### src/rtl/smoke_cond_pkg.sv
// Shared types and 50 MHz default timing for the smoke/button input conditioner.
package smoke_cond_pkg;

    typedef enum logic [1:0] {
        CLEAR      = 2'd0,
        CONFIRMING = 2'd1,
        DETECTED   = 2'd2,
        RELEASING  = 2'd3
    } smoke_state_e;

    localparam int unsigned DEF_SYNC_STAGES     = 2;
    localparam int unsigned DEF_SAMPLE_PERIOD   = 2_500_000;
    localparam int unsigned DEF_CONFIRM_SAMPLES = 8;
    localparam int unsigned DEF_CLEAR_SAMPLES   = 16;
    localparam int unsigned DEF_DEBOUNCE_CYCLES = 1_000_000;
    localparam int unsigned DEF_WARMUP_CYCLES   = 1_500_000_000;

    function automatic int unsigned max_u(input int unsigned a, input int unsigned b);
        return (a > b) ? a : b;
    endfunction

endpackage

### src/rtl/input_debouncer.sv
// Synchroniser plus stable-time debouncer for an active-low push-button; level_o is active-high.
module input_debouncer #(
    parameter int unsigned SYNC_STAGES     = 2,
    parameter int unsigned DEBOUNCE_CYCLES = 1_000_000
) (
    input  logic clk,
    input  logic reset,
    input  logic raw_n_i,
    output logic level_o
);

    localparam int unsigned    CW       = $clog2(DEBOUNCE_CYCLES + 1);
    localparam logic [CW-1:0]  CNT_LAST = CW'(DEBOUNCE_CYCLES - 1);

    logic [SYNC_STAGES-1:0] sync_q;
    logic [CW-1:0]          cnt_q, cnt_d;
    logic                   level_q, level_d;
    logic                   sig_s;

    assign sig_s = ~sync_q[SYNC_STAGES-1];

    // NOTE: every variable gets a default at the top of always_comb so no path can infer a latch.
    always_comb begin
        cnt_d   = '0;
        level_d = level_q;
        if (sig_s != level_q) begin
            if (cnt_q == CNT_LAST) begin
                level_d = ~level_q;
            end else begin
                cnt_d = cnt_q + CW'(1);
            end
        end
    end

    // NOTE: state registers use non-blocking assignments so all flops update together at the edge.
    always_ff @(posedge clk) begin
        if (reset) begin
            sync_q  <= '1;
            cnt_q   <= '0;
            level_q <= 1'b0;
        end else begin
            sync_q  <= {sync_q[SYNC_STAGES-2:0], raw_n_i};
            cnt_q   <= cnt_d;
            level_q <= level_d;
        end
    end

    assign level_o = level_q;

endmodule

### src/rtl/smoke_input_conditioner.sv
// Smoke persistence filter and button debouncer feeding the alarm controller.
// Optional sensor warm-up inhibit is enabled by defining SMOKE_WARMUP_EN.
module smoke_input_conditioner
    import smoke_cond_pkg::*;
#(
    parameter int unsigned SYNC_STAGES     = DEF_SYNC_STAGES,
    parameter int unsigned SAMPLE_PERIOD   = DEF_SAMPLE_PERIOD,
    parameter int unsigned CONFIRM_SAMPLES = DEF_CONFIRM_SAMPLES,
    parameter int unsigned CLEAR_SAMPLES   = DEF_CLEAR_SAMPLES,
    parameter int unsigned DEBOUNCE_CYCLES = DEF_DEBOUNCE_CYCLES,
    parameter int unsigned WARMUP_CYCLES   = DEF_WARMUP_CYCLES
) (
    input  logic       clk,
    input  logic       reset,
    input  logic       smoke_raw_n,
    input  logic       btn_raw_n,
    output logic       smoke_detected,
    output logic       btn_activate,
    output logic [1:0] smoke_state,
    output logic       sensor_ready
);

    localparam int unsigned      PW           = $clog2(SAMPLE_PERIOD + 1);
    localparam logic [PW-1:0]    PRESC_LAST   = PW'(SAMPLE_PERIOD - 1);
    localparam int unsigned      NW           = $clog2(max_u(CONFIRM_SAMPLES, CLEAR_SAMPLES) + 1);
    localparam logic [NW-1:0]    CONFIRM_LAST = NW'(CONFIRM_SAMPLES - 1);
    localparam logic [NW-1:0]    CLEAR_LAST   = NW'(CLEAR_SAMPLES - 1);

    logic [SYNC_STAGES-1:0] smoke_sync_q;
    logic                   smoke_s;
    logic [PW-1:0]          presc_q;
    logic                   tick;
    smoke_state_e           state_q;
    logic [NW-1:0]          cnt_q;
    logic [NW-1:0]          cnt_inc;
    logic                   det_q;
    logic                   fsm_en;

    assign smoke_s = ~smoke_sync_q[SYNC_STAGES-1];
    assign tick    = (presc_q == PRESC_LAST);
    assign cnt_inc = (cnt_q == '1) ? cnt_q : cnt_q + NW'(1);

    always_ff @(posedge clk) begin
        if (reset) begin
            smoke_sync_q <= '1;
            presc_q      <= '0;
        end else begin
            smoke_sync_q <= {smoke_sync_q[SYNC_STAGES-2:0], smoke_raw_n};
            presc_q      <= tick ? '0 : presc_q + PW'(1);
        end
    end

`ifdef SMOKE_WARMUP_EN
    localparam int unsigned   WW        = $clog2(WARMUP_CYCLES + 1);
    localparam logic [WW-1:0] WARM_LAST = WW'(WARMUP_CYCLES - 1);

    logic [WW-1:0] warm_q;
    logic          ready_q;

    always_ff @(posedge clk) begin
        if (reset) begin
            warm_q  <= '0;
            ready_q <= 1'b0;
        end else if (!ready_q) begin
            warm_q <= warm_q + WW'(1);
            if (warm_q == WARM_LAST) begin
                ready_q <= 1'b1;
            end
        end
    end

    assign fsm_en       = ready_q;
    assign sensor_ready = ready_q;
`else
    assign fsm_en       = 1'b1;
    // WARMUP_CYCLES has no effect in this build; the OR still evaluates to 1.
    assign sensor_ready = 1'b1 | WARMUP_CYCLES[0];
`endif

    // det_q is loaded alongside every state change, so it always equals "next state is DETECTED/RELEASING".
    always_ff @(posedge clk) begin
        if (reset || !fsm_en) begin
            state_q <= CLEAR;
            cnt_q   <= '0;
            det_q   <= 1'b0;
        end else if (tick) begin
            case (state_q)
                CLEAR: begin
                    if (smoke_s) begin
                        if (CONFIRM_SAMPLES == 1) begin
                            state_q <= DETECTED;
                            cnt_q   <= '0;
                            det_q   <= 1'b1;
                        end else begin
                            state_q <= CONFIRMING;
                            cnt_q   <= NW'(1);
                        end
                    end
                end
                CONFIRMING: begin
                    if (!smoke_s) begin
                        state_q <= CLEAR;
                        cnt_q   <= '0;
                    end else if (cnt_q == CONFIRM_LAST) begin
                        state_q <= DETECTED;
                        cnt_q   <= '0;
                        det_q   <= 1'b1;
                    end else begin
                        cnt_q <= cnt_inc;
                    end
                end
                DETECTED: begin
                    if (!smoke_s) begin
                        if (CLEAR_SAMPLES == 1) begin
                            state_q <= CLEAR;
                            cnt_q   <= '0;
                            det_q   <= 1'b0;
                        end else begin
                            state_q <= RELEASING;
                            cnt_q   <= NW'(1);
                        end
                    end
                end
                RELEASING: begin
                    if (smoke_s) begin
                        state_q <= DETECTED;
                        cnt_q   <= '0;
                    end else if (cnt_q == CLEAR_LAST) begin
                        state_q <= CLEAR;
                        cnt_q   <= '0;
                        det_q   <= 1'b0;
                    end else begin
                        cnt_q <= cnt_inc;
                    end
                end
                default: begin
                    state_q <= CLEAR;
                    cnt_q   <= '0;
                    det_q   <= 1'b0;
                end
            endcase
        end
    end

    assign smoke_detected = det_q;
    assign smoke_state    = state_q;

    input_debouncer #(
        .SYNC_STAGES    (SYNC_STAGES),
        .DEBOUNCE_CYCLES(DEBOUNCE_CYCLES)
    ) u_btn_debouncer (
        .clk    (clk),
        .reset  (reset),
        .raw_n_i(btn_raw_n),
        .level_o(btn_activate)
    );

endmodule

### config.mk
export PLATFORM = asap7
export DESIGN_NAME = smoke_input_conditioner
export DESIGN_NICKNAME = d
export VERILOG_FILES = /design/src/rtl/smoke_cond_pkg.sv /design/src/rtl/input_debouncer.sv /design/src/rtl/smoke_input_conditioner.sv
export SDC_FILE = /design/constraint.sdc
export NUM_CORES = 1
export LEC_CHECK = 0
export ABC_AREA = 1
export BUFFER_PORTS_ARGS = -buffer_cell BUFx4_ASAP7_75t_R
export CELL_PAD_IN_SITES_DETAIL_PLACEMENT = 1
export CELL_PAD_IN_SITES_GLOBAL_PLACEMENT = 1
export CORE_ASPECT_RATIO = 1.4
export CORE_UTILIZATION = 35
export CORNER = TC
export DETAILED_ROUTE_END_ITERATION = 10
export GPL_ROUTABILITY_DRIVEN = 0
export PLACE_DENSITY = 0.64
export SYNTH_ARGS = -nofsm -noshare
export SYNTH_HDL_FRONTEND = slang
export SYNTH_SLANG_ARGS = --single-unit
### constraint.sdc
# times in ps, capacitances in fF
create_clock -name clk -period 824 [get_ports clk]
set_clock_uncertainty 15 [all_clocks]
set_input_delay 41.2 -clock clk [delete_from_list [all_inputs] [get_ports clk]]
set_output_delay 41.2 -clock clk [all_outputs]
set_load 5 [all_outputs]
### asap7_excerpts/config.mk
# From asap7/config.mk (excerpt)
# The design's config.mk overrides what is set with ?=.
export DONT_USE_CELLS          = *x1p*_ASAP7* *xp*_ASAP7*
export DONT_USE_CELLS          += SDF* ICG*
export IO_PLACER_H             ?= M4
export IO_PLACER_V             ?= M5
export PLACE_DENSITY ?= 0.60
export MIN_ROUTING_LAYER       ?= M2
export MIN_CLK_ROUTING_LAYER   ?= M4
export MAX_ROUTING_LAYER       ?= M7
### asap7_excerpts/tech.lef
# From asap7/lef/asap7_tech_1x_201209.lef (excerpt)
LAYER M2
  TYPE ROUTING ;
  DIRECTION HORIZONTAL ;
  WIDTH 0.018 ;
  PITCH 0.045 0.036 ;
END M2
LAYER M3
  TYPE ROUTING ;
  DIRECTION VERTICAL ;
  PITCH 0.036 ;
  WIDTH 0.018 ;
END M3
LAYER M4
  TYPE ROUTING ;
  DIRECTION HORIZONTAL ;
  PITCH 0.048 ;
  WIDTH 0.024 ;
END M4
LAYER M5
  TYPE ROUTING ;
  DIRECTION VERTICAL ;
  PITCH 0.048 ;
  WIDTH 0.024 ;
END M5
LAYER M6
  TYPE ROUTING ;
  DIRECTION HORIZONTAL ;
  PITCH 0.064 ;
  WIDTH 0.032 ;
END M6
LAYER M7
  TYPE ROUTING ;
  DIRECTION VERTICAL ;
  PITCH 0.064 ;
  WIDTH 0.032 ;
  TYPE ROUTING ;
  DIRECTION VERTICAL ;
END M7
# From asap7/lef/asap7sc7p5t_28_R_1x_220121a.lef (excerpt)
SITE asap7sc7p5t
  CLASS CORE ;
  SIZE 0.054 BY 0.270 ;
END asap7sc7p5t
### asap7_excerpts/setRC.tcl
# From asap7/setRC.tcl (excerpt)
# kohm/um and fF/um, for estimates until the routed wires are extracted.
set_layer_rc -layer M2 -resistance 4.62311E-02 -capacitance 1.84542E-01
set_layer_rc -layer M3 -resistance 3.63251E-02 -capacitance 1.53955E-01
set_layer_rc -layer M4 -resistance 2.03083E-02 -capacitance 1.89434E-01
set_layer_rc -layer M5 -resistance 1.93005E-02 -capacitance 1.71593E-01
set_layer_rc -layer M6 -resistance 1.18619E-02 -capacitance 1.76146E-01
set_layer_rc -layer M7 -resistance 1.25311E-02 -capacitance 1.47030E-01
set_wire_rc -signal -resistance 3.23151E-02 -capacitance 1.73323E-01
set_wire_rc -clock -resistance 5.13971E-02 -capacitance 1.44549E-01
### asap7_excerpts/cells.lib
/* Excerpt of the cell library that the flow read, with its values unchanged. Cells: for some kinds
   of gate, the type with the most total area after synthesis (run 1). Some cells of the worst setup
   path after layout (run 1) are included. Delay tables are given for some arcs of that path. The
   other tables are samples, cut to their first index points. Units and nominal conditions, the same
   in each file, are given once. Everything else is left out. */
/* asap7/lib/NLDM/asap7sc7p5t_SEQ_RVT_TT_nldm_220123.lib */
library (asap7sc7p5t_SEQ_RVT_TT_nldm_220123) {
  delay_model : table_lookup;
  capacitive_load_unit (1,ff);
  leakage_power_unit : "1pW";
  time_unit : "1ps";
  voltage_unit : "1V";
  input_threshold_pct_fall : 50;
  input_threshold_pct_rise : 50;
  nom_temperature : 25;
  nom_voltage : 0.7;
  output_threshold_pct_fall : 50;
  output_threshold_pct_rise : 50;
  slew_lower_threshold_pct_fall : 10;
  slew_lower_threshold_pct_rise : 10;
  slew_upper_threshold_pct_fall : 90;
  slew_upper_threshold_pct_rise : 90;
  operating_conditions (PVT_0P7V_25C) {
    process : 1;
    temperature : 25;
    voltage : 0.7;
  }
  lu_table_template (delay_template_7x7) {
    variable_1 : input_net_transition;
    variable_2 : total_output_net_capacitance;
  }
  power_lut_template (passive_power_template_7x1) {
    variable_1 : input_transition_time;
  }
  cell (DFFHQNx1_ASAP7_75t_R) {
    area : 0.2916;
    leakage_power () {
      value : 229.737;
    }
    pin (QN) {
      direction : output;
      function : "IQN";
      timing () {
        related_pin : "CLK";
        timing_sense : non_unate;
        timing_type : rising_edge;
        cell_fall (delay_template_7x7) {
          index_1 ("5, 10, 20, 40, 80, 160, 320");
          index_2 ("0.72, 1.44, 2.88, 5.76, 11.52, 23.04, 46.08");
          values ( \
            "45.3965, 50.6291, 58.9449, 71.3712, 92.0028, 130.155, 205.035", \
            "47.1353, 52.3665, 60.6831, 73.1098, 93.7363, 131.906, 206.78", \
            "50.4067, 55.6394, 63.9543, 76.3841, 97.0178, 135.181, 210.049", \
            "56.0443, 61.2689, 69.5821, 82.014, 102.663, 140.816, 215.688", \
            "63.7522, 69.0054, 77.3232, 89.7627, 110.403, 148.556, 223.446", \
            "74.2208, 79.4393, 87.7537, 100.194, 120.85, 159.017, 233.905", \
            "88.24, 93.4425, 101.744, 114.199, 134.848, 173.039, 247.907" \
          );
        }
      }
    }
    pin (CLK) {
      direction : input;
      capacitance : 0.474736;
      internal_power () {
        when : "(!D * !QN)";
        fall_power (passive_power_template_7x1) {
          index_1 ("5, 10");
          values ( \
            "0.573837, 0.570405" \
          );
        }
      }
    }
    pin (D) {
      direction : input;
      capacitance : 0.558822;
    }
    ff (IQN,IQNN) {
      clocked_on : "CLK";
      next_state : "!D";
    }
  }
}
/* asap7/lib/NLDM/asap7sc7p5t_SIMPLE_RVT_TT_nldm_211120.lib.gz */
library (asap7sc7p5t_SIMPLE_RVT_TT_nldm_211120) {
  lu_table_template (delay_template_7x7_x1) {
    variable_1 : input_net_transition;
    variable_2 : total_output_net_capacitance;
  }
  cell (AND3x1_ASAP7_75t_R) {
    area : 0.08748;
    pin (Y) {
      direction : output;
      function : "(A * B * C)";
      timing () {
        related_pin : "A";
        timing_sense : positive_unate;
        timing_type : combinational;
        cell_rise (delay_template_7x7_x1) {
          index_1 ("5, 10, 20, 40, 80, 160, 320");
          index_2 ("0.72, 1.44, 2.88, 5.76, 11.52, 23.04, 46.08");
          values ( \
            "21.9032, 25.6856, 32.1542, 43.9193, 66.7778, 112.209, 202.934", \
            "23.199, 27.0287, 33.423, 45.264, 68.1175, 113.545, 204.27", \
            "26.0651, 29.7847, 36.242, 48.0587, 70.9473, 116.391, 207.117", \
            "30.938, 34.7693, 41.3084, 53.1461, 75.9972, 121.454, 212.187", \
            "37.527, 41.366, 47.9587, 60.032, 83.1851, 128.678, 219.423", \
            "46.8281, 50.8046, 57.4809, 69.4922, 92.6312, 138.593, 229.408", \
            "59.5596, 63.9331, 70.9588, 83.0421, 106.127, 151.84, 243.007" \
          );
        }
      }
    }
    pin (A) {
      direction : input;
      capacitance : 0.589755;
    }
    pin (B) {
      direction : input;
      capacitance : 0.553015;
    }
    pin (C) {
      direction : input;
      capacitance : 0.55229;
    }
  }
  cell (NAND2x1_ASAP7_75t_R) {
    area : 0.08748;
    leakage_power () {
      value : 91.2355;
    }
    pin (Y) {
      direction : output;
      function : "(!A) + (!B)";
    }
    pin (A) {
      direction : input;
      capacitance : 0.990183;
    }
    pin (B) {
      direction : input;
      capacitance : 0.990331;
    }
  }
  cell (NOR2x1_ASAP7_75t_R) {
    area : 0.08748;
    leakage_power () {
      value : 82.0628;
    }
    pin (Y) {
      direction : output;
      function : "(!A * !B)";
    }
    pin (A) {
      direction : input;
      capacitance : 1.00136;
    }
    pin (B) {
      direction : input;
      capacitance : 1.01718;
    }
  }
}
Word-level counts from Yosys, hierarchy flattened --
Index checks and enable logic that the tools add are counted. W data, S select, Z words.
Operators by class: $add $sub $neg 3, equality and inequality tests 17, muxes and demuxes 20, bitwise gates (word level) 3, reductions and logical operators 8
Operators with widths (number):
- $mux W5 | 7
- $add A22 B1 Y22 const B | 1
- $eq A22 B22 Y1 const B | 1
- $add A20 B1 Y20 const B | 1
- $eq A20 B20 Y1 const B | 1
- $pmux W5 S4 | 1
- $mux W2 | 6
- $ne A2 B2 Y1 const B | 6
- $pmux W2 S4 | 1
- $ne A3 B3 Y1 const B | 2
- $reduce_and A6 Y1 | 1
- $add A5 B1 Y5 const B | 1
- $eq A5 B3 Y1 const B | 1
- $eq A5 B4 Y1 const B | 1
- $eq A5 B5 Y1 const B | 1
- $reduce_and A5 Y1 | 1
- $eq A2 B2 Y1 const B | 2
- $mux W1 | 4
- $not A1 Y1 | 3
- $reduce_and A3 Y1 | 1
- $reduce_or A3 Y1 | 1
- $eq A2 B1 Y1 const B | 1
- $logic_not A2 Y1 | 1
- $pmux W1 S2 | 1
- other kinds (4) | 4
Storage, ports and cells: register bits 55, bits of input ports 4, output and inout port bits 5

Depth between registers and ports, before layout --
Gate-level depths: netlist (run 1).
word-level depth 5, gate-level depth with buffers 9, depth with buffers taken out 9

By module --
From an unflattened synthesis (run 1), not the netlist that was laid out.
Unflattened totals: cells, all modules 389, area, all modules 50.024 sq um
Modules (own cells, without submodules):
- smoke_input_conditioner | instances 1, cells each 240, area an instance 29.904 sq um, sequential area each 9.331 sq um
- input_debouncer | instances 1, cells each 149, area an instance 20.120 sq um, sequential area each 6.707 sq um

Worst setup path after synthesis (run 1) --
Ideal clock, no wire load.
kind flip-flop to flip-flop, from register presc_q[6], to register presc_q[11], arrival time 251.6 ps, data required time 789.4 ps, slack 537.8 ps, cell stages (with the launch flop) 9, period minus slack after synthesis 286.2 ps, path through DFFHQNx1 AND2x4 NAND2x1 NOR3x1 NAND2x2 NAND2x2 INVx6 BUFx12f AND3x4
Between the ends: word-level cells in the longest chain between the ends 2, elaborated cells on any way between the ends 3, classes of those cells add/sub (1); eq/ne (1); reduce/logical (1)
Ends and longest elaborated chain:
- from (decl) | line smoke_input_conditioner.sv:31 | logic [PW-1:0] presc_q;
- from (signal assigned) | line smoke_input_conditioner.sv:49 | presc_q <= tick ? '0 : presc_q + PW'(1);
- parallel branches: the longest is 2 deep, another holds $add A22 B1 Y22
Several ways; the timed one is not identified. A chain may end at the register's enable or synchronous reset.

Final worst setup path (run 1) --
from register u_btn_debouncer.cnt_q[16], to register u_btn_debouncer.cnt_q[13]
Between the ends: word-level cells in the longest chain between the ends 2
Ends and longest elaborated chain:
- from (decl) | line input_debouncer.sv:16 | logic [CW-1:0] cnt_q, cnt_d;
- from (signal assigned) | line input_debouncer.sv:43 | cnt_q <= cnt_d;
- $eq A20 B20 Y1 | line input_debouncer.sv:27 | if (cnt_q == CNT_LAST) begin
- $reduce_or A3 Y1 (no line)
No other way between the ends.

Cells and area after synthesis (run 1), for the excerpt's cell types --
Instances and area:
- DFFHQNx1 | number 55, area 16.038 sq um
- NOR2x1 | number 59, area 5.161 sq um
- NAND2x1 | number 52, area 4.549 sq um
- AND3x1 | number 13, area 1.137 sq um
- other types (32) | number 216, area 22.497 sq um
- total | number 395, area 49.382 sq um

Slew, load and delay along the final worst setup path (run 1) --
With extracted wires. A load is pins plus wire; the timer also models wire resistance, so a delay can differ from the table's value at that load.
Launch: kind flip-flop to flip-flop, clock arrival at the launching flip-flop 58.1 ps
Arc by arc:
- DFFHQNx1 | timing arc CLK to QN, transitions rise to fall, input wire delay 0.0 ps, slew at the input 28.5 ps, load 4.87 fF, arc delay 74.8 ps
- NOR2x1 | timing arc A to Y, transitions fall to rise, input wire delay 0.2 ps, slew at the input 49.9 ps, load 2.33 fF, arc delay 26.3 ps
- INVx2 | timing arc A to Y, transitions rise to fall, input wire delay 0.2 ps, slew at the input 30.4 ps, load 3.94 fF, arc delay 17.2 ps
- NOR2x1 | timing arc B to Y, transitions fall to rise, input wire delay 0.4 ps, slew at the input 20.9 ps, load 0.67 fF, arc delay 12.1 ps
- AND3x1 | timing arc A to Y, transitions rise to rise, input wire delay 0.1 ps, slew at the input 13.8 ps, load 1.05 fF, arc delay 26.0 ps
- NAND2x1 | timing arc A to Y, transitions rise to fall, input wire delay 0.0 ps, slew at the input 16.2 ps, load 1.58 fF, arc delay 12.7 ps
- OAI21x1 | timing arc A2 to Y, transitions fall to rise, input wire delay 0.1 ps, slew at the input 14.8 ps, load 23.42 fF, arc delay 99.6 ps
- NOR3x1 | timing arc C to Y, transitions rise to fall, input wire delay 3.6 ps, slew at the input 217.0 ps, load 0.61 fF, arc delay 47.8 ps
End of the path: arrival time 379.3 ps, data required time 861.7 ps, slack 482.4 ps

==> flow_metrics.env, run 1 <==
export IMPL_status="finished, final reports clean"
export IMPL_tns_ps=0
export IMPL_grt_max_degree=19
export IMPL_hpwlAfterDp_um=604
export IMPL_final_hold_violation_count=0
export IMPL_diodes=0
export IMPL_syn_inst=395
export IMPL_maxSlewHeadroom_pct=32.2
export IMPL_fillCellCount=867
export IMPL_cts_num_sinks=55
export IMPL_p_leak_nw=45.4
export IMPL_drt_iter0_drc=56
export IMPL_layout_drive_gt1_share_pct=22.5
export IMPL_syn2layout_area_growth_pct=8.30
export IMPL_start_util_pct=35.9
export IMPL_rows=51
export IMPL_setup_viol=0
export IMPL_grt_first_pass_wirelength_um=1330
export IMPL_min_period_ps=342
export IMPL_core_area_um2=138
export IMPL_cts_buffers=5
export IMPL_ant_nets=0
export IMPL_m3WireLength_um=426
export IMPL_yosys_area_top_type="DFFHQNx1"
export IMPL_syn_avg_cell_area_um2=0.125
export IMPL_crit_fanout=18
export IMPL_rsz0062_at_grt="false"
export IMPL_yosys_warnings=1
export IMPL_wl_per_cell_um=1.48
export IMPL_synth_nets=399
export IMPL_port_buffers=7
export IMPL_grt_pass1_vias=3017
export IMPL_fp_dieW_um=12.0
export IMPL_grt_use_total_pct=5.11
export IMPL_m2Wirelength_um=294
export IMPL_dieArea_um2=193
export IMPL_dr_total_vias=2834
export IMPL_overflow=0
export IMPL_drt_wl_total_um=750
export IMPL_cts_resized=0
export IMPL_highest_layer="M5"
export IMPL_clk_pin_slew_ps=32
export IMPL_clockBufferDepth=2
export IMPL_cp_slowest_stage_delay_ps=100
export IMPL_cts_tree="built"
export IMPL_ir_drop_v=0.00103
export IMPL_ys_ff_latch=55
export IMPL_slowest_stage="OAI21x1"
export IMPL_multi_input_area_um2=29.5
export IMPL_synthTopCellsByArea="DFFHQNx1 32%, NOR2x1 10%, NAND2x1 9.2%"
export IMPL_power_density_mw_per_mm2=2590
export IMPL_clk_latency_ps=60
export IMPL_ys_seq_area_share_pct=32.5
export IMPL_synth_top_area_share_pct=32.5
export IMPL_fp_dieH_um=16.1
export IMPL_fin_total_pwr_w=0.000139
export IMPL_crit_chain="NOR2x1 -> INVx2 -> NOR2x1 -> AND3x1 -> NAND2x1 -> OAI21x1 -> NOR3x1"
export IMPL_fin_crit_sh_pct=41.5
export IMPL_crit_path_start_kind="flip-flop"
export IMPL_crit_required_ps=862
export IMPL_maxCapViolCount=0
export IMPL_routed_via_density=5.59
export IMPL_synth_area_um2=49.4
export IMPL_fmax_mhz=2930
export IMPL_fin_nets=408
export IMPL_end_kind="flip-flop"
export IMPL_ys_types=36
export IMPL_cts_root_buf="BUFx4"
export IMPL_wl_m4_um=13
export IMPL_cp_data_arrival_time_ps=379
export IMPL_cts_max_level=2
export IMPL_crit_top_cell="NOR2x1"
export IMPL_post_route_drc_count=0
export IMPL_slew_violations=0
export IMPL_tightestPinTransition_ps=217
export IMPL_worstSetupPathType="reg2reg"
export IMPL_seq_area_um2=16.0
export IMPL_io_pins=9
export IMPL_min_path_type="in2reg"
export IMPL_firstDrtPassIters=2
## layout by cell type, fill, tap and decap left out, drive strengths merged
cell     n
OA21     8
AND3    21
XNOR2    2
AOI21   20
NOR2    67
DFFHQN  55
NOR3    11
TIEHI    1
OR3      7
OR4      5
OA211    1
XOR2     9
OAI21   19
BUF     18
AND2    18
INV     59
NAND2   60
AND4     1
NAND3    8
AO21    12
OR2      3
## routing by layer
metal	track usage, %	vias up
M7	0	-
M6	0	0
M5	1.44	0
M4	1.08	13
M3	11.8	26
M2	10.1	1546
M1	-	1249
## repair_timing
action,in CTS,in global routing
endpoints found under the hold margin,6,0
hold buffers,3,0
setup buffers,0,0
## worst max-delay path: cells and delay by family (launching register included)
family,cells,cell delay [ps]
simple gates,5,125
compound gates,1,100
flops,1,75
buf+inv,1,17
## cell families after synthesis
| logic type | Yosys count | share of synthesized area (%) |
|---|---|---|
| AOI/OAI and AO/OA | 60 | 13.2 |
| xor gates and xnor gates | 11 | 3.63 |
| buffers and inverters | 67 | 7.71 |
| DFF | 55 | 32.5 |
| other | 1 | 0.0886 |
| and+or+nand+nor | 201 | 42.9 |
## state kept, by name, summed over array words and instances, names as in the netlist
register,count
presc_q,22
u_btn_debouncer.cnt_q,20
cnt_q,5
smoke_state,2
smoke_sync_q,2
u_btn_debouncer.sync_q,2
smoke_detected,1
u_btn_debouncer.level_o,1
## final cells by class
type | instances | share of cell area (%)
tap | 102 | 5.56
tie | 1 | 0.0818
sequential | 55 | 30.0
inverter | 59 | 5.26
multi-input combinational | 272 | 55.2
timing repair buffer | 10 | 1.74
clock buffer | 8 | 2.21
## final timing paths
check / from / to / slack [ps] / cells past startpoint
worst max-delay path: u_btn_debouncer.cnt_q[16]$_SDFF_PP0_ / u_btn_debouncer.cnt_q[13]$_SDFF_PP0_ / 482 / 7
worst min-delay path: reset / cnt_q[1]$_SDFFE_PP0P_ / 3 / 3
worst max register to register: u_btn_debouncer.cnt_q[16]$_SDFF_PP0_ / u_btn_debouncer.cnt_q[13]$_SDFF_PP0_ / 482 / 7
worst min register to register: smoke_sync_q[0]$_SDFF_PP1_ / smoke_sync_q[1]$_SDFF_PP1_ / 29 / 1
## metrics by stage
step / util, % / cell area (um2) / cells / setup slack (ps) / hold slack, ps
after floorplan: - / 49.4 / 395 / 538 / 30.7
final: 38.9 / 53.5 / 507 / 482 / 2.73
after global placement: 37.9 / 52.1 / 496 / 488 / 30.8
after global routing: 38.9 / 53.5 / 507 / 463 / 0.127
after detailed placement: 37.9 / 52.1 / 496 / 483 / 31.4
after CTS: 38.9 / 53.5 / 507 / 479 / 1.87
## power by group
group / total, W / switching [W] / internal (W)
Clock: 0.0000537 / 0.0000262 / 0.0000275
Sequential: 0.0000797 / 0.000000756 / 0.0000789
Combinational: 0.00000526 / 0.00000327 / 0.00000196
Total: 0.000139 / 0.0000302 / 0.000108
## Yosys cell counts, drive strengths merged
cell	instances
AND2	18
DFFHQN	55
OR4	5
NOR3	11
OA211	1
AND4	1
AND3	21
AOI21	20
XOR2	9
TIEHI	1
INV	59
OAI21	19
NOR2	67
NAND2	60
AO21	12
NAND3	8
OA21	8
OR2	3
OR3	7
XNOR2	2
BUF	8
Note: power is estimated with default switching activity, not from simulation.
==> inputs of run 2 (changes only) <==
==> constraint.sdc (replaced) <==
# times in ps, capacitances in fF
create_clock -name clk -period 315 [get_ports clk]
set_clock_uncertainty 15 [all_clocks]
set_input_delay 15.75 -clock clk [delete_from_list [all_inputs] [get_ports clk]]
set_output_delay 15.75 -clock clk [all_outputs]
set_load 5 [all_outputs]
==> run 2 against run 1 <==
  * Sequential power increased to 2.6 times the previous value
  * Critical path depth is the same
  * Wire length rose by 5.3%
  * Clock power grew to 2.7 times the previous value
  * Worst setup slack got worse by 460 ps
  * Largest power group unchanged
==> flow_metrics.env, run 2 (synthesized netlist as in run 1, its figures left out) <==
export IMPL_status="finished, final reports clean"
export IMPL_syn2layout_area_growth_pct=11.1
export IMPL_clk_latency_ps=61
export IMPL_maxSlewHeadroom_pct=80.5
export IMPL_hpwlAfterDp_um=648
export IMPL_rsz0062_at_grt="false"
export IMPL_overflow=0
export IMPL_top_register="presc_q"
export IMPL_final_hold_violation_count=0
export IMPL_end_kind="flip-flop"
export IMPL_fp_dieH_um=16.1
export IMPL_crit_top_cell="NAND2x2"
export IMPL_cts_tree="built"
export IMPL_worstReg2RegStart="presc_q[6]$_SDFF_PP0_"
export IMPL_port_buffers=7
export IMPL_worstSetupPathType="reg2reg"
export IMPL_ir_drop_v=0.00226
export IMPL_pre_cts_ws_ps=21.6
export IMPL_cts_max_level=2
export IMPL_min_period_ps=295
export IMPL_wl_per_cell_um=1.51
export IMPL_cts_buffers=5
export IMPL_diodes=0
export IMPL_cts_num_sinks=55
export IMPL_fin_nets=424
export IMPL_dr_total_vias=2914
export IMPL_cts_root_buf="BUFx4"
export IMPL_hold_path_end="u_btn_debouncer.sync_q[0]$_SDFF_PP1_"
export IMPL_placed_cell_area_um2=53.1
export IMPL_place_inst=508
export IMPL_rrSetupSlack_ps=20
export IMPL_path_buf_inv=1
export IMPL_fmax_mhz=3390
export IMPL_routed_via_density=5.57
export IMPL_power_density_mw_per_mm2=6740
export IMPL_fin_cells=523
export IMPL_startpoint="presc_q[6]$_SDFF_PP0_"
export IMPL_final_cell_area_um2=54.9
export IMPL_clockBufferDepth=2
export IMPL_slowest_stage="DFFHQNx1"
export IMPL_setup_viol=0
export IMPL_slew_violations=0
export IMPL_start_util_pct=35.9
export IMPL_p_leak_nw=48.1
export IMPL_layout_commonest_cell="NOR2x1"
export IMPL_drt_wl_total_um=790
export IMPL_crit_required_ps=348
export IMPL_crit_chain="AND2x4 -> NAND2x1 -> NOR3x1 -> NAND2x2 -> NAND2x2 -> INVx6 -> AND3x4"
export IMPL_cp_top_family="simple AND/OR/NAND/NOR gates"
export IMPL_cp_slowest_stage_delay_ps=80
export IMPL_layout_drive_gt1_share_pct=25.4
export IMPL_largest_reg_flops=22
export IMPL_r2r_cells=7
export IMPL_cp_data_arrival_time_ps=328
export IMPL_firstDrtPassIters=3
export IMPL_top_regs="presc_q (22), u_btn_debouncer.cnt_q (20), cnt_q (5)"
export IMPL_drt_iter0_drc=22
export IMPL_rows=51
export IMPL_tightestPinTransition_ps=62.2
export IMPL_clk_pin_slew_ps=33
export IMPL_tns_ps=0
export IMPL_maxCapViolCount=0
export IMPL_post_route_drc_count=0
export IMPL_hold_path_depth=4
export IMPL_fp_dieW_um=12.0
export IMPL_min_path_type="in2reg"
export IMPL_crit_fanout=16
export IMPL_grt_pass1_vias=3097
export IMPL_dieArea_um2=193
export IMPL_worstHoldStart="btn_raw_n"
export IMPL_grt_max_degree=17
export IMPL_regToRegEndpoint="presc_q[4]$_SDFF_PP0_"
export IMPL_grt_first_pass_wirelength_um=1380
export IMPL_io_pins=9
export IMPL_fin_crit_sh_pct=93.6
export IMPL_fin_ws_ps=20.3
export IMPL_core_area_um2=138
export IMPL_grt_use_total_pct=5.38
export IMPL_ant_nets=0
export IMPL_layout_common_cells="59 x NOR2x1, 55 x DFFHQNx1, 52 x NAND2x1"
export IMPL_crit_path_start_kind="flip-flop"
run 2: changes by cell type in the layout (fill, tap and decap cells not counted), sizes merged:
cell / change
BUF: +16
run 2: area by class of cell:
class / count / area, um2
clock buffer: 8 / 1.22
fill: 871 / 82.7
inverter: 59 / 2.81
multi-input combinational: 272 / 29.5
sequential: 55 / 16.0
tap: 102 / 2.97
tie: 1 / 0.0437
timing repair buffer: 26 / 2.27
run 2: layer usage:
layer / global-route usage [%] / vias up / routed length (um)
M7: 0 / - / 0
M6: 0 / 0 / 0
M5: 1.33 / 0 / 13
M4: 1.10 / 14 / 15
M3: 12.8 / 29 / 453
M2: 10.5 / 1591 / 308
M1: - / 1280 / -
run 2: through the flow:
step                      hold WS (ps)  total power (W)  utilization (%)
after floorplan                   10.9         0.000231                -
after global placement            31.2         0.000232             38.6
after detailed placement          31.5         0.000232             38.6
after CTS                        0.684         0.000373             39.9
after global routing              1.15         0.000379             39.9
final                             2.95         0.000370             39.9
run 2: power by group:
group	leakage (nW)	total (W)	switching (W)	internal, W
Combinational	34.4	0.0000157	0.00000924	0.00000647
Clock	1.69	0.000146	0.0000689	0.0000769
Sequential	12.1	0.000208	0.00000176	0.000206
Total	48.1	0.000370	0.0000799	0.000290
run 2: how the worst max path moves through the flow:
stage | slack [ps] | to | depth (start not counted)
after floorplan | 29 | presc_q[11]$_SDFF_PP0_ | 8
after global placement | 27 | presc_q[4]$_SDFF_PP0_ | 7
after detailed placement | 22 | presc_q[13]$_SDFF_PP0_ | 8
after CTS | 20 | presc_q[4]$_SDFF_PP0_ | 8
after global routing | 8 | presc_q[15]$_SDFF_PP0_ | 9
final | 20 | presc_q[4]$_SDFF_PP0_ | 7
run 2: worst min-delay path, delay by kind of cell:
family                 cells  cell delay, ps
buffers and inverters      3              57
AND/OR/NAND/NOR            1              21
run 2: what timing repair did:
action	CTS	global route
hold buffers	7	0
endpoints found under the hold margin	14	0
resized for setup	0	0
setup buffers	0	0
==> inputs of run 3 (changes only) <==
--- a/config.mk
+++ b/config.mk
@@ -5,7 +5,7 @@
 export SDC_FILE = /design/constraint.sdc
 export NUM_CORES = 1
 export LEC_CHECK = 0
-export ABC_AREA = 1
+export ABC_AREA = 0
 export BUFFER_PORTS_ARGS = -buffer_cell BUFx4_ASAP7_75t_R
 export CELL_PAD_IN_SITES_DETAIL_PLACEMENT = 1
 export CELL_PAD_IN_SITES_GLOBAL_PLACEMENT = 1
==> run 3 against run 2 <==
  * Utilization is 1.7 points higher
  * Fmax is 4.3% lower
  * Cell count is 20% lower
  * Global-route usage is 0.092 points higher
  * Power is 11% lower
  * Via count is 13% lower
  * Worst setup slack worse by 13 ps
  * Register-to-register slack worse by 13 ps
  * Hold slack better by 10 ps
  * Clock-buffer cell count stayed put
  * Critical path type unchanged
  * Largest power group unchanged
==> flow_metrics.env, run 3 <==
export IMPL_synthTopCellsByArea="DFFHQNx1 42%, AND3x1 9.0%, NAND2x1 6.3%"
export IMPL_yosys_warnings=1
export IMPL_startpoint="presc_q[4]$_SDFF_PP0_"
export IMPL_regToRegEndpoint="presc_q[18]$_SDFF_PP0_"
export IMPL_fin_crit_sh_pct=97.8
export IMPL_ys_ff_latch=55
export IMPL_layout_common_cells="55 x DFFHQNx1, 39 x AND3x1, 27 x INVx1, 27 x NAND2x1, 27 x BUFx3"
export IMPL_synth_area_um2=37.8
export IMPL_ir_drop_v=0.00191
export IMPL_firstDrtPassIters=4
export IMPL_diodes=0
export IMPL_fp_dieW_um=10.8
export IMPL_setup_viol=0
export IMPL_cp_data_arrival_time_ps=343
export IMPL_worstSetupPathType="reg2reg"
export IMPL_clockBufferDepth=2
export IMPL_grt_busiest_layer="M3"
export IMPL_clk_pin_slew_ps=30
export IMPL_crit_fanout=7
export IMPL_slew_violations=0
export IMPL_wl_m4_um=25
export IMPL_core_area_um2=106
export IMPL_largest_reg_flops=22
export IMPL_dieArea_um2=154
export IMPL_synthTopCellsByCount="55 x DFFHQNx1, 39 x AND3x1, 27 x INVx1, 27 x NAND2x1, 23 x OR3x1"
export IMPL_cts_max_level=2
export IMPL_synth_fa_ha_area_share_pct=0
export IMPL_wl_per_cell_um=1.56
export IMPL_tightestPinTransition_ps=76.2
export IMPL_hpwlAfterDp_um=494
export IMPL_end_kind="flip-flop"
export IMPL_grt_pass1_vias=2512
export IMPL_fp_dieH_um=14.3
export IMPL_port_buffers=7
export IMPL_synth_comb_area_leader="simple AND/OR/NAND/NOR gates"
export IMPL_synth_nets=290
export IMPL_synth_compound_area_share_pct=10.5
export IMPL_synth_top_area_share_pct=42.4
export IMPL_top_regs="presc_q (22), u_btn_debouncer.cnt_q (20), cnt_q (5)"
export IMPL_p_leak_nw=41.4
export IMPL_grt_first_pass_wirelength_um=1110
export IMPL_fmax_mhz=3250
export IMPL_hold_path_end="cnt_q[1]$_SDFFE_PP0P_"
export IMPL_syn_inst=286
export IMPL_maxSlewHeadroom_pct=76.2
export IMPL_worstHoldStart="reset"
export IMPL_min_path_type="in2reg"
export IMPL_ys_seq_area_share_pct=42.4
export IMPL_cts_buffers=5
export IMPL_cts_tree="built"
export IMPL_final_hold_violation_count=0
export IMPL_r2r_cells=5
export IMPL_synthArstFlopShare_pct=0
export IMPL_drt_iter0_drc=59
export IMPL_cts_num_sinks=55
export IMPL_placed_cell_area_um2=42.5
export IMPL_syn2layout_area_growth_pct=17.0
export IMPL_fin_nets=330
export IMPL_synth_flop_cell="DFFHQNx1"
export IMPL_crit_required_ps=350
export IMPL_final_cell_area_um2=44.2
export IMPL_io_pins=9
export IMPL_rows=45
export IMPL_layout_drive_gt1_share_pct=29.4
export IMPL_routed_via_density=6.09
export IMPL_top_register="presc_q"
export IMPL_synthSimpleGateAreaFrac_pct=36.3
export IMPL_m3WireLength_um=355
export IMPL_use_m2_pct=11.2
export IMPL_dr_total_vias=2541
export IMPL_m2Wirelength_um=256
export IMPL_gr_usage_m3_pct=12.0
export IMPL_cts_root_buf="BUFx4"
export IMPL_yosys_area_top_type="DFFHQNx1"
export IMPL_post_route_drc_count=0
export IMPL_synth_xor_area_share_pct=5.09
export IMPL_power_density_mw_per_mm2=7470
export IMPL_grt_max_degree=16
export IMPL_ys_types=31
export IMPL_tns_ps=0
export IMPL_layout_commonest_cell="DFFHQNx1"
export IMPL_grt_use_total_pct=5.47
export IMPL_ant_nets=0
export IMPL_min_period_ps=308
export IMPL_clk_latency_ps=59
export IMPL_syn_avg_cell_area_um2=0.132
export IMPL_yosysMostFrequentCell="DFFHQNx1"
export IMPL_m4_usage_pct=1.38
export IMPL_hold_path_depth=5
export IMPL_rrSetupSlack_ps=7
export IMPL_maxCapViolCount=0
export IMPL_status="finished, final reports clean"
export IMPL_overflow=0
export IMPL_worstReg2RegStart="presc_q[4]$_SDFF_PP0_"
export IMPL_crit_path_start_kind="flip-flop"
export IMPL_start_util_pct=35.6
export IMPL_drt_wl_total_um=650
## run 3: cell count changes in the layout (fill, tap and decap cells not counted), sizes merged, moves of 8 or more
cell and delta:
NOR2 -61, NAND2 -33, INV -32, AND3 +19
AOI21 -18, BUF +18, OR3 +16, OR4 +13
NOR3 -9, AND2 -8
## run 3: critical path, cell delays in order (launching register included)
cell      delay [ps]
DFFHQNx1          57
OR5x1             54
OR4x2             55
OR5x1             61
XOR2x2            39
AND2x4            18
## run 3: layer usage
| metal | share of wire (%) | up-vias |
|---|---|---|
| M1 | - | 1073 |
| M2 | 39 | 1390 |
| M3 | 55 | 71 |
| M4 | 3.8 | 7 |
| M5 | 1.8 | 0 |
| M6 | 0 | 0 |
| M7 | 0 | - |
## run 3: layout make-up
cell class                      count  area, um2
Fill cell                         670       62.1
Multi-Input combinational cell    192       19.6
Sequential cell                    55       16.0
Timing Repair Buffer               44       3.88
Tap cell                           90       2.62
Inverter                           27       1.18
Clock buffer                        8      0.816
Tie cell                            1     0.0437
## run 3: where the power goes
| group | internal (W) | switching, W |
|---|---|---|
| Sequential | 0.000207 | 0.000000876 |
| Clock | 0.0000437 | 0.0000640 |
| Combinational | 0.00000768 | 0.00000703 |
| Total | 0.000258 | 0.0000719 |
## run 3: how the worst max path moves through the flow
| stage | to | slack, ps |
|---|---|---|
| detailed placement | presc_q[20]$_SDFF_PP0_ | -6 |
| global route | presc_q[18]$_SDFF_PP0_ | -0.5 |
| finish | presc_q[18]$_SDFF_PP0_ | 7 |
| global placement | presc_q[20]$_SDFF_PP0_ | -5 |
| CTS | presc_q[20]$_SDFF_PP0_ | 4 |
| floorplan | presc_q[20]$_SDFF_PP0_ | -26 |
## run 3: kinds of logic after synthesis
logic type	Yosys count
AND/OR/NAND/NOR	147
AO/OA/AOI/OAI	33
other	1
XOR/XNOR	12
flip-flops	55
buffers and inverters	38
## run 3: timing repair
item	4_1_cts	5_1_grt
resized for setup	1	0
hold endpoints to repair	12	2
hold buffers	7	2
setup buffers	0	3
setup endpoints to repair	2	2
pin swaps	3	2
## run 3: per-stage QoR
step | power (W) | utilization (%) | hold WS [ps] | setup slack, ps | instances
5_1_grt | 0.000340 | 41.6 | 14.2 | -0.476 | 417
3_5_place_dp | 0.000230 | 40.0 | 29.3 | -6.22 | 397
4_1_cts | 0.000333 | 41.2 | 0.249 | 4.30 | 412
2_1_floorplan | 0.000226 | - | 10.9 | -26.4 | 286
3_3_place_gp | 0.000230 | 40.0 | 28.9 | -5.46 | 397
6_report | 0.000330 | 41.6 | 13.4 | 7.02 | 417
